### src/rtl/serial_loader.sv
// serial_loader
//
// Parallel-to-serial front end for the serial run-length detector. Words are
// accepted over a valid/ready handshake into a one-word holding buffer. They
// are then shifted out one bit per clock. When the buffer is refilled early
// enough, consecutive words leave with no idle cycle between them.
//
// Ports:
//   clk        sole clock, rising edge
//   rst_n      asynchronous active-low reset
//   din        parallel input word (WIDTH bits)
//   din_valid  din carries a word
//   din_ready  holding buffer is empty and can take a word
//   ostream    serial output bit (IDLE_BIT when no word is being sent)
//   ovalid     ostream carries a data bit this cycle
//   sof        current bit is the first bit of a word
//   eof        current bit is the last bit of a word
//   busy       shifting, or a word is waiting in the holding buffer
module serial_loader #(
  parameter int WIDTH     = 16,
  parameter bit LSB_FIRST = 1'b1,
  parameter bit IDLE_BIT  = 1'b0
) (
  input  logic             clk,
  input  logic             rst_n,
  input  logic [WIDTH-1:0] din,
  input  logic             din_valid,
  output logic             din_ready,
  output logic             ostream,
  output logic             ovalid,
  output logic             sof,
  output logic             eof,
  output logic             busy
);

  localparam int CNT_W = $clog2(WIDTH);
  localparam logic [CNT_W-1:0] CNT_LAST = CNT_W'(WIDTH - 1);

  typedef enum logic {
    IDLE  = 1'b0,
    SHIFT = 1'b1
  } state_t;

  state_t             state_q, state_d;
  logic [CNT_W-1:0]   cnt_q, cnt_d;
  logic [WIDTH-1:0]   hold_q, hold_d;
  logic               hold_full_q, hold_full_d;
  logic [WIDTH-1:0]   shreg_q, shreg_d;

  logic at_last;
  logic accept;
  logic load;

  assign at_last = (state_q == SHIFT) && (cnt_q == CNT_LAST);
  assign accept  = din_valid && !hold_full_q;
  // A held word moves into the shift register either straight away from
  // idle, or on the edge that retires the last bit of the current word, so
  // back-to-back words leave without a gap.
  assign load    = hold_full_q && ((state_q == IDLE) || at_last);

  always_comb begin
    state_d     = state_q;
    cnt_d       = cnt_q;
    hold_d      = hold_q;
    hold_full_d = hold_full_q;
    shreg_d     = shreg_q;

    // accept and load are mutually exclusive: accept needs an empty buffer,
    // load needs a full one.
    if (accept) begin
      hold_d      = din;
      hold_full_d = 1'b1;
    end

    if (load) begin
      shreg_d     = hold_q;
      cnt_d       = '0;
      state_d     = SHIFT;
      hold_full_d = 1'b0;
    end else if (state_q == SHIFT) begin
      if (LSB_FIRST) begin
        shreg_d = {1'b0, shreg_q[WIDTH-1:1]};
      end else begin
        shreg_d = {shreg_q[WIDTH-2:0], 1'b0};
      end
      if (at_last) begin
        state_d = IDLE;
        cnt_d   = '0;
      end else begin
        cnt_d = cnt_q + 1'b1;
      end
    end
  end

  always_ff @(posedge clk or negedge rst_n) begin
    if (!rst_n) begin
      state_q     <= IDLE;
      cnt_q       <= '0;
      hold_q      <= '0;
      hold_full_q <= 1'b0;
      shreg_q     <= '0;
    end else begin
      state_q     <= state_d;
      cnt_q       <= cnt_d;
      hold_q      <= hold_d;
      hold_full_q <= hold_full_d;
      shreg_q     <= shreg_d;
    end
  end

  // Outputs are decoded from registers only; din never reaches them.
  assign din_ready = !hold_full_q;
  assign ovalid    = (state_q == SHIFT);
  assign ostream   = (state_q == SHIFT) ? (LSB_FIRST ? shreg_q[0] : shreg_q[WIDTH-1])
                                        : IDLE_BIT;
  assign sof       = (state_q == SHIFT) && (cnt_q == '0);
  assign eof       = at_last;
  assign busy      = (state_q == SHIFT) || hold_full_q;

endmodule

### config.mk
export PLATFORM = ihp-sg13g2
export DESIGN_NAME = serial_loader
export DESIGN_NICKNAME = d
export VERILOG_FILES = /design/src/rtl/serial_loader.sv
export SDC_FILE = /design/constraint.sdc
export NUM_CORES = 1
export LEC_CHECK = 0
export BUFFER_PORTS_ARGS = -buffer_cell sg13g2_buf_2
export CORE_MARGIN = 17
export CORE_UTILIZATION = 57
export DETAILED_ROUTE_END_ITERATION = 16
export PLACE_DENSITY = 0.81
export SYNTH_ARGS = -nofsm -noshare
export SYNTH_HDL_FRONTEND = slang
export SYNTH_SLANG_ARGS = --single-unit
### constraint.sdc
create_clock -name clk -period 1.24 [get_ports clk]
set_input_delay 0.248 -clock clk [delete_from_list [all_inputs] [get_ports clk]]
set_output_delay 0.248 -clock clk [all_outputs]
set_load 0.02 [all_outputs]
Word-level counts from Yosys, hierarchy flattened

Index checks and enable logic that the tools add are counted.

Bits of input ports: 19
Output and inout port bits: 6
Register bits after elaboration: 38
Word-level logic and storage cells: 29

Bitwise operators: 1
Muxes and demuxes: 11
Reduce and logical (&&, ||, !) cells: 10
Add/sub/neg operators: 1
Eq/ne operators: 1

Operators by type and width:

| cell                                         | number |
|---|---|
| 2-to-1 mux 16 bit                            | 2 |
| 2-to-1 mux 4 bit                             | 3 |
| 2-to-1 mux 1 bit                             | 6 |
| adder 4 x 1 -> 4 bit (second input constant) | 1 |
| equality test 4 bit (second input constant)  | 1 |
| logical AND 1 bit                            | 4 |
| logical NOT 4 bit                            | 1 |
| nonzero test 2 bit                           | 2 |
| logical OR 1 bit                             | 2 |
| logical NOT 1 bit                            | 1 |
| inverter 1 bit                               | 1 |

Depth between registers and ports, before layout

Gate-level depths: netlist of the first run.

Word-level depth: 5
Gate-level depth with buffers: 6
Depth with buffers taken out: 3

Worst setup path after synthesis of the first run

OpenSTA, ideal clock, no wires.

Path kind: reg2out
From: reg cnt_q[1]
To: out eof
Path buffers: 2
Required time: 0.992 ns
Data arrival time: 0.740 ns
Stages on the path, launching flop included: 5
Setup slack: 0.252 ns
Cells stage by stage: dfrbpq_1 > and4_1 > buf_8 > buf_2 > and2_1

Cells in the longest elaborated chain, start to end: 2

RTL lines:

| what                     | line | source |
|---|---|---|
| start: declaration       | 45   | `logic [CNT_W-1:0] cnt_q, cnt_d;` |
| start signal: assignment | 104  | `cnt_q <= cnt_d;` |
| equality test 4 bit      | 54   | `assign at_last = (state_q == SHIFT) && (cnt_q == CNT_LAST);` |
| logical AND 1 bit        | 54   |  |
| end: declaration         | 32   | `output logic eof,` |

Every way passes these cells.

Final worst setup path of the first run

From: reg cnt_q[0]
To: out eof

Same word-level chain as after synthesis.

==> impl_metrics.yaml, run 1 <==
clock_tree:
  clk_pin_slew_worst_paths_ns: 0.04
  cts_tree: "done"
  cts_sinks: 38
  cts_setup_buffers: 0
  htree_num_levels: 3
  cts-buffers-inserted: 9
  clk_latency_ns: 0.22
  cts_buffer_depth: 2
  cts_root_buf: "buf_4"
placed_design:
  port_buffers: 24
  place_congestion: 0.473
  dpl.hpwl_um: 3970
layout:
  fillers: 291
  final_cell_mix: "dfrbpq_1, mux2_1, buf_2"
  final_common_cell: "dfrbpq_1"
  final_core_util: 0.647
  nets: 236
  diodes: 0
  multi_input_area_sq_um: 1260
  area_growth_pct: 9.64
  layout-drive-gt1-share: 0.180
  seqCellArea_sq_um: 1860
worst_setup_path:
  cp.arrival_ns: 0.93
  critPathKind: "register to output port"
  cp-start-kind: "register"
  cp_max_fo: 8
  cp.required_ns: 0.99
  reg2regPathDepth: 5
  endpoint_kind: "output port"
timing:
  max_freq_mhz: 850
  slew_viol_final: 0
  finalCritPeriodShare: 0.948
  slew_headroom: 0.898
  finalHoldViolCount: 0
  rsz0062_at_grt: "false"
  fin_tns_setup_ns: 0
  fin_skew_ns: 0.00605
  drv_fanout: 0
  tightest_slew_ns: 0.255
  finalSetupViolCount: 0
  post-route-min-period_ns: 1.18
logic_synthesis:
  syn_inst: 172
  syn-num-nets: 191
  ys_seq_area_frac: 0.544
  yosysTopAreaCellShare: 0.544
  synthDistinctLibCells: 23
  syn_area_sq_um: 3420
  synth_area_leaders: "dfrbpq_1, mux2_1, o21ai_1"
  synth-warning-count: 1
  avgSynthCellArea_sq_um: 19.9
  synth_seq_cells: 38
  yosysTopAreaCell: "dfrbpq_1"
grt:
  antenna_found_initial: 0
  first_global_vias: 1362
  grt_overflow: 0
  grt.total_usage: 0.0619
  grt_pass1_wl_um: 8420
  grt_max_degree: 9
floorplanning:
  nWellTaps: 0
  rows: 20
  die_h_um: 112
  die-area_sq_um: 12400
  initial_core_util: 0.590
  io_pins: 25
  die_x_um: 112
  core_sq_um: 5810
routing:
  avgViaCountPerCell: 6.06
  metal4_length_um: 85
  drtIter0Drc: 98
  drc: 0
  route.metal3.wl_um: 2010
  wl_metal2_um: 3030
  ant_nets: 0
  via_count: 1314
  routed_wl_um: 5130
  drt_pass1_iterations: 4
  wire_per_inst_um: 23.6
run:
  max_cap_violations: 0
power:
  cellLeakagePower_nw: 151
  ir_drop_mv: 10.1
  p_per_area_nw_per_um2: 1120
hold_path:
  hold_path_class: "input pin to register"
  worstHoldPathCells: 2
status:
  run_status: "completed"
## worst paths after layout
path / from / slack, ns / end
min reg2reg: shreg_q[15] / 0.29 / shreg_q[15]
max: cnt_q[0] / 0.06 / eof
max reg2reg: hold_full_q / 0.18 / shreg_q[8]
min in group asynchronous: rst_n / 0.25 / hold_q[14]
max in group asynchronous: rst_n / 0.70 / shreg_q[0]
min: din[9] / 0.22 / hold_q[9]
## power by group
part	internal [mW]	switching (mW)	total [mW]
clock	0.270	0.258	0.528
sequential	2.36	0.242	2.60
combinational	0.634	0.439	1.07
## synth_stat cells
cell type and count:
dfrbpq_1 38, mux2_1 31, o21ai_1 21, and2_1 18
inv_1 18, a22oi_1 16, nand2_1 4, buf_2 3
buf_4 3, buf_8 3, a21o_1 2, buf_1 2
nor2_1 2, nor2b_1 2, a21o_2 1, a21oi_1 1
and4_1 1, buf_16 1, inv_2 1, nand2b_1 1
nand3_1 1, nand4_1 1, nor4_1 1
## logic make-up (layout without fill, tap and decap cells)
kind of cell,count (synthesis),in the layout,share of synthesized area
AOI/OAI and AO/OA,41,41,0.121
muxes,31,31,0.164
buffers and inverters,31,76,0.0896
and+or+nand+nor,31,31,0.0816
DFF,38,38,0.544
## final cells by class
cell class                 instances  area share
multi-input combinational        103       0.335
clock inverter                     2     0.00290
inverter                          19      0.0280
sequential                        38       0.496
timing repair buffer              46       0.103
clock buffer                       9      0.0348
## through the flow
| stage | cells | instance area, sq um | setup WS (ns) | hold WS (ns) | total power, mW |
|---|---|---|---|---|---|
| 2_1_floorplan | 172 | 3420 | 0.252 | 0.262 | 3.47 |
| 3_3_place_gp | 206 | 3610 | 0.217 | 0.282 | 3.62 |
| 3_5_place_dp | 206 | 3610 | 0.174 | 0.280 | 3.69 |
| 4_1_cts | 217 | 3750 | 0.0298 | 0.209 | 4.22 |
| 5_1_grt | 217 | 3750 | 0.00822 | 0.195 | 4.41 |
| 6_report | 217 | 3750 | 0.0641 | 0.216 | 4.20 |
## routing by layer
layer	vias up	share of wire	GRT usage
Metal5	-	0	0
Metal1	720	-	-
Metal2	574	0.59	0.167
Metal3	20	0.39	0.0903
Metal4	0	0.017	0
## repair_timing
action	4_1_cts	5_1_grt
hold buffers	0	0
gates resized for setup	0	2
setup endpoints to repair	0	1
hold endpoints to repair	0	0
## registers in the layout, indices dropped and copies added, names as in the netlist
signal and flops:
hold_q 16, ovalid 1, shreg_q 16, cnt_q 4
hold_full_q 1
## critical path: stages (launching register included)
cell	delay [ns]
dfrbpq_1	0.26
and4_2	0.23
and2_1	0.12
buf_2	0.10
Power figures use the tool's default switching activity.
==> run 2, diff against run 1 <==
--- a/config.mk
+++ b/config.mk
@@ -6,10 +6,10 @@
 export NUM_CORES = 1
 export LEC_CHECK = 0
 export BUFFER_PORTS_ARGS = -buffer_cell sg13g2_buf_2
-export CORE_MARGIN = 17
-export CORE_UTILIZATION = 57
+export CORE_MARGIN = 24
+export CORE_UTILIZATION = 49
 export DETAILED_ROUTE_END_ITERATION = 16
-export PLACE_DENSITY = 0.81
+export PLACE_DENSITY = 0.71
 export SYNTH_ARGS = -nofsm -noshare
 export SYNTH_HDL_FRONTEND = slang
 export SYNTH_SLANG_ARGS = --single-unit
==> impl_metrics.yaml, run 2 (synthesis gave the netlist of run 1 again) <==
worst_setup_path:
  critPathLaunch: "cnt_q[2]"
  critPathKind: "register to output port"
  endpoint_kind: "output port"
  cp.required_ns: 0.99
  r2r_slack_ns: 0.25
  cp-start-kind: "register"
  crit_end: "eof"
  r2r-end: "shreg_q[9]"
  cp_max_fo: 5
  reg2regPathDepth: 5
  cp.arrival_ns: 0.88
  rr_startpoint: "hold_full_q"
timing:
  post-route-min-period_ns: 1.13
  finalCritPeriodShare: 0.913
  finalHoldViolCount: 0
  rsz0062_at_grt: "false"
  max_freq_mhz: 883
  tightest_slew_ns: 0.242
  fin_skew_ns: 0.00446
  fin_tns_setup_ns: 0
  slew_headroom: 0.904
  hold_ws_ns: 0.208
  finalSetupViolCount: 0
  slew_viol_final: 0
  drv_fanout: 0
clock_tree:
  cts-hold-fix-buffers: 0
  cts_setup_buffers: 0
  cts_sinks: 38
  post_cts_resize_count: 0
  cts-buffers-inserted: 9
  clk_latency_ns: 0.23
  cts_tree: "done"
  htree_num_levels: 3
  clk_pin_slew_worst_paths_ns: 0.04
  cts_buffer_depth: 2
  cts_root_buf: "buf_4"
layout:
  final_cell_mix: "dfrbpq_1, mux2_1, buf_2"
  postLayoutCellArea_sq_um: 3780
  diodes: 0
  final_core_util: 0.571
  final_common_cell: "dfrbpq_1"
  area_growth_pct: 10.5
  final_cells: 218
  fillers: 363
  top_regs: "hold_q x16, shreg_q x16, cnt_q x4"
  layout-drive-gt1-share: 0.197
  nets: 237
power:
  p_per_area_nw_per_um2: 1120
  ir_drop_mv: 6.94
  cellLeakagePower_nw: 198
grt:
  grt_pass1_wl_um: 9380
  grt.total_usage: 0.0486
  antenna_found_initial: 0
  grt_max_degree: 9
  grt_overflow: 0
  first_global_vias: 1491
routing:
  route.metal3.wl_um: 2430
  routed_wl_um: 5660
  drt_pass1_iterations: 4
  wl_metal2_um: 3130
  drtIter0Drc: 66
  avgViaCountPerCell: 6.25
  wire_per_inst_um: 26.0
  metal4_length_um: 105
  ant_nets: 0
  drc: 0
  via_count: 1363
floorplanning:
  die_h_um: 132
  io_pins: 25
  die_x_um: 132
  die-area_sq_um: 17300
  rows: 21
  nWellTaps: 0
  initial_core_util: 0.516
  core_sq_um: 6630
run:
  max_cap_violations: 0
placed_design:
  dp_cells: 207
  dpl.hpwl_um: 4450
  place_congestion: 0.486
  port_buffers: 24
  placed_cell_area_sq_um: 3630
hold_path:
  worstHoldPathCells: 2
  hp-start: "din[1]"
  hold_path_class: "input pin to register"
status:
  run_status: "completed"
-- run 2: cell count changes in the layout (fill, tap and decap cells not counted) --
cell and delta:
dfrbpq_1 -1, nor2_1 -1, buf_8 +1, nor2_2 +1, buf_2 +1, dfrbpq_2 +1
buf_1 -1
-- run 2: worst max-delay path: stages, from the launching register on --
cell and delay [ns]:
dfrbpq_1 0.21, and4_2 0.23, and2_1 0.11, buf_2 0.10
-- run 2: worst min-delay path by stage --
stage,end,slack (ns)
finish,hold_q[1],0.21
global route,hold_q[1],0.19
CTS,hold_q[0],0.20
detailed placement,shreg_q[11],0.29
global placement,shreg_q[15],0.28
floorplan,shreg_q[15],0.26
-- run 2: layer usage --
layer	track usage	share of wire
Metal5	0	0
Metal2	0.129	0.55
Metal4	0	0.019
Metal3	0.0724	0.43
-- run 2: cell type report --
| type | count | area (sq um) | share of cell area |
|---|---|---|---|
| clock inverter | 2 | 10.9 | 0.00288 |
| sequential | 38 | 1870 | 0.493 |
| clock buffer | 9 | 131 | 0.0345 |
| inverter | 19 | 105 | 0.0278 |
| timing repair buffer | 47 | 412 | 0.109 |
| multi-input combinational | 103 | 1260 | 0.333 |
-- run 2: power by group --
group	switching [mW]	total (mW)	internal [mW]
clock	0.279	0.549	0.270
combinational	0.452	1.09	0.642
sequential	0.244	2.60	2.36
-- run 2: metrics by stage --
stage / setup slack [ns] / power, mW
global route: 0.0222 / 4.48
floorplan: 0.252 / 3.47
CTS: 0.0181 / 4.27
detailed placement: 0.196 / 3.71
finish: 0.108 / 4.25
global placement: 0.185 / 3.63
==> run 3, diff against run 2 <==
--- a/config.mk
+++ b/config.mk
@@ -5,6 +5,7 @@
 export SDC_FILE = /design/constraint.sdc
 export NUM_CORES = 1
 export LEC_CHECK = 0
+export ABC_AREA = 1
 export BUFFER_PORTS_ARGS = -buffer_cell sg13g2_buf_2
 export CORE_MARGIN = 24
 export CORE_UTILIZATION = 49
==> impl_metrics.yaml, run 3 <==
worst_setup_path:
  endpoint_kind: "output port"
  critPathKind: "register to output port"
  cp.arrival_ns: 0.90
  cp_max_fo: 8
  cp.required_ns: 0.99
  cp-start-kind: "register"
layout:
  top_regs: "hold_q x16, shreg_q x16, cnt_q x4"
  area_growth_pct: 10.1
  diodes: 0
  final_cells: 216
  final_common_cell: "dfrbpq_1"
  final_core_util: 0.583
  final_cell_mix: "dfrbpq_1, nand3_1, nand2_1"
  layout-drive-gt1-share: 0.236
  nets: 235
logic_synthesis:
  synth-warning-count: 1
  synth_seq_cells: 38
  synthTopCellsByCount: "dfrbpq_1, nand3_1, nand2_1, nor2b_1, mux2_1"
  yosysTopAreaCell: "dfrbpq_1"
  synth_ff_type: "dfrbpq_1"
  synth.most_common_cell: "dfrbpq_1"
  avgSynthCellArea_sq_um: 18.9
  syn_area_sq_um: 3250
  synth_area_leaders: "dfrbpq_1, mux2_1, nand3_1"
  syn-num-nets: 191
  yosysTopAreaCellShare: 0.573
  syn_inst: 172
  synthDistinctLibCells: 17
  ys_seq_area_frac: 0.573
routing:
  drc: 0
  ant_nets: 0
  drtIter0Drc: 68
  wire_per_inst_um: 24.3
  via_count: 1281
  metal4_length_um: 79
  route.metal3.wl_um: 2240
  drt_pass1_iterations: 4
  avgViaCountPerCell: 5.93
  routed_wl_um: 5250
  wl_metal2_um: 2940
clock_tree:
  cts-buffers-inserted: 9
  clk_pin_slew_worst_paths_ns: 0.04
  cts_buffer_depth: 2
  cts-hold-fix-buffers: 0
  clk_latency_ns: 0.22
  cts_root_buf: "buf_4"
  htree_num_levels: 3
  post_cts_resize_count: 0
  cts_setup_buffers: 0
  cts_tree: "done"
  cts_sinks: 38
timing:
  slew_headroom: 0.906
  finalHoldViolCount: 0
  slew_viol_final: 0
  tightest_slew_ns: 0.235
  drv_fanout: 0
  fin_skew_ns: 0.00432
  finalCritPeriodShare: 0.926
  finalSetupViolCount: 0
  post-route-min-period_ns: 1.15
  max_freq_mhz: 871
  hold_ws_ns: 0.205
  rsz0062_at_grt: "false"
  fin_tns_setup_ns: 0
power:
  ir_drop_mv: 8.58
  p_per_area_nw_per_um2: 1160
  cellLeakagePower_nw: 181
floorplanning:
  io_pins: 25
  die_h_um: 129
  rows: 20
  nWellTaps: 0
  die_x_um: 129
  core_sq_um: 6130
  initial_core_util: 0.530
  die-area_sq_um: 16700
status:
  run_status: "completed"
grt:
  antenna_found_initial: 0
  grt_overflow: 0
  grt_max_degree: 9
  grt_pass1_wl_um: 8620
  first_global_vias: 1347
  grt.total_usage: 0.0484
placed_design:
  place_congestion: 0.473
  dpl.hpwl_um: 4030
  dp_cells: 205
  port_buffers: 24
run:
  max_cap_violations: 0
hold_path:
  hold_path_class: "input pin to register"
run 3: cell count changes in the layout (fill, tap and decap cells not counted), moves of 15 or more:
cell     before  now
a22oi_1      16    1
o21ai_1      21    5
mux2_1       31   15
nand3_1       1   30
nor2b_1       2   17
and2_1       18    0
nand2_1       4   29
run 3: metrics by stage:
step | cell area [sq um] | power (mW) | worst slack (ns)
after global routing | 3570 | 4.37 | 0.0100
after detailed placement | 3430 | 3.63 | 0.244
after CTS | 3570 | 4.17 | 0.0716
after global placement | 3430 | 3.56 | 0.259
final | 3570 | 4.13 | 0.0915
after floorplan | 3250 | 3.42 | 0.296
run 3: cell type report:
type / instances / area, sq um
clock buffers: 9 / 131
fillers: 324 / 2560
inverters: 8 / 43.5
repair buffers: 42 / 356
clock inverters: 2 / 10.9
flip-flops and latches: 38 / 1860
multi-input cells: 117 / 1170
run 3: kinds of logic (layout without fill, tap and decap cells):
| family | after synthesis | count (layout) | synth area share |
|---|---|---|---|
| muxes | 15 | 15 | 0.0838 |
| and+or+nand+nor | 93 | 93 | 0.251 |
| buffers and inverters | 17 | 61 | 0.0659 |
| DFF | 38 | 38 | 0.573 |
| AOI/OAI and AO/OA | 9 | 9 | 0.0257 |
run 3: critical path: stages, from the launching register on:
cell and delay (ns):
dfrbpq_1 0.28, nand2_1 0.12, nor4_1 0.14, buf_2 0.14
run 3: metal layers:
layer / track usage / part of all wire / vias to the layer above
Metal5: 0 / 0 / -
Metal4: 0 / 0.015 / 0
Metal3: 0.0715 / 0.43 / 10
Metal2: 0.129 / 0.56 / 584
Metal1: - / - / 687
run 3: power by group:
part,internal (mW),total (mW),switching [mW]
clock,0.270,0.538,0.268
combinational,0.482,0.981,0.499
sequential,2.41,2.61,0.204
total,3.16,4.13,0.971
run 3: path summary, 6_finish.rpt:
kind / from / end / slack, ns / cells past startpoint
setup / recovery: ovalid / sof / 0.09 / 3
hold / removal: din[15] / hold_q[15] / 0.20 / 3
setup reg to reg: hold_full_q / hold_q[2] / 0.25 / 4
hold reg to reg: shreg_q[15] / shreg_q[15] / 0.29 / 2
max in group asynchronous: rst_n / cnt_q[1] / 0.67 / 2
min in group asynchronous: rst_n / shreg_q[4] / 0.26 / 1
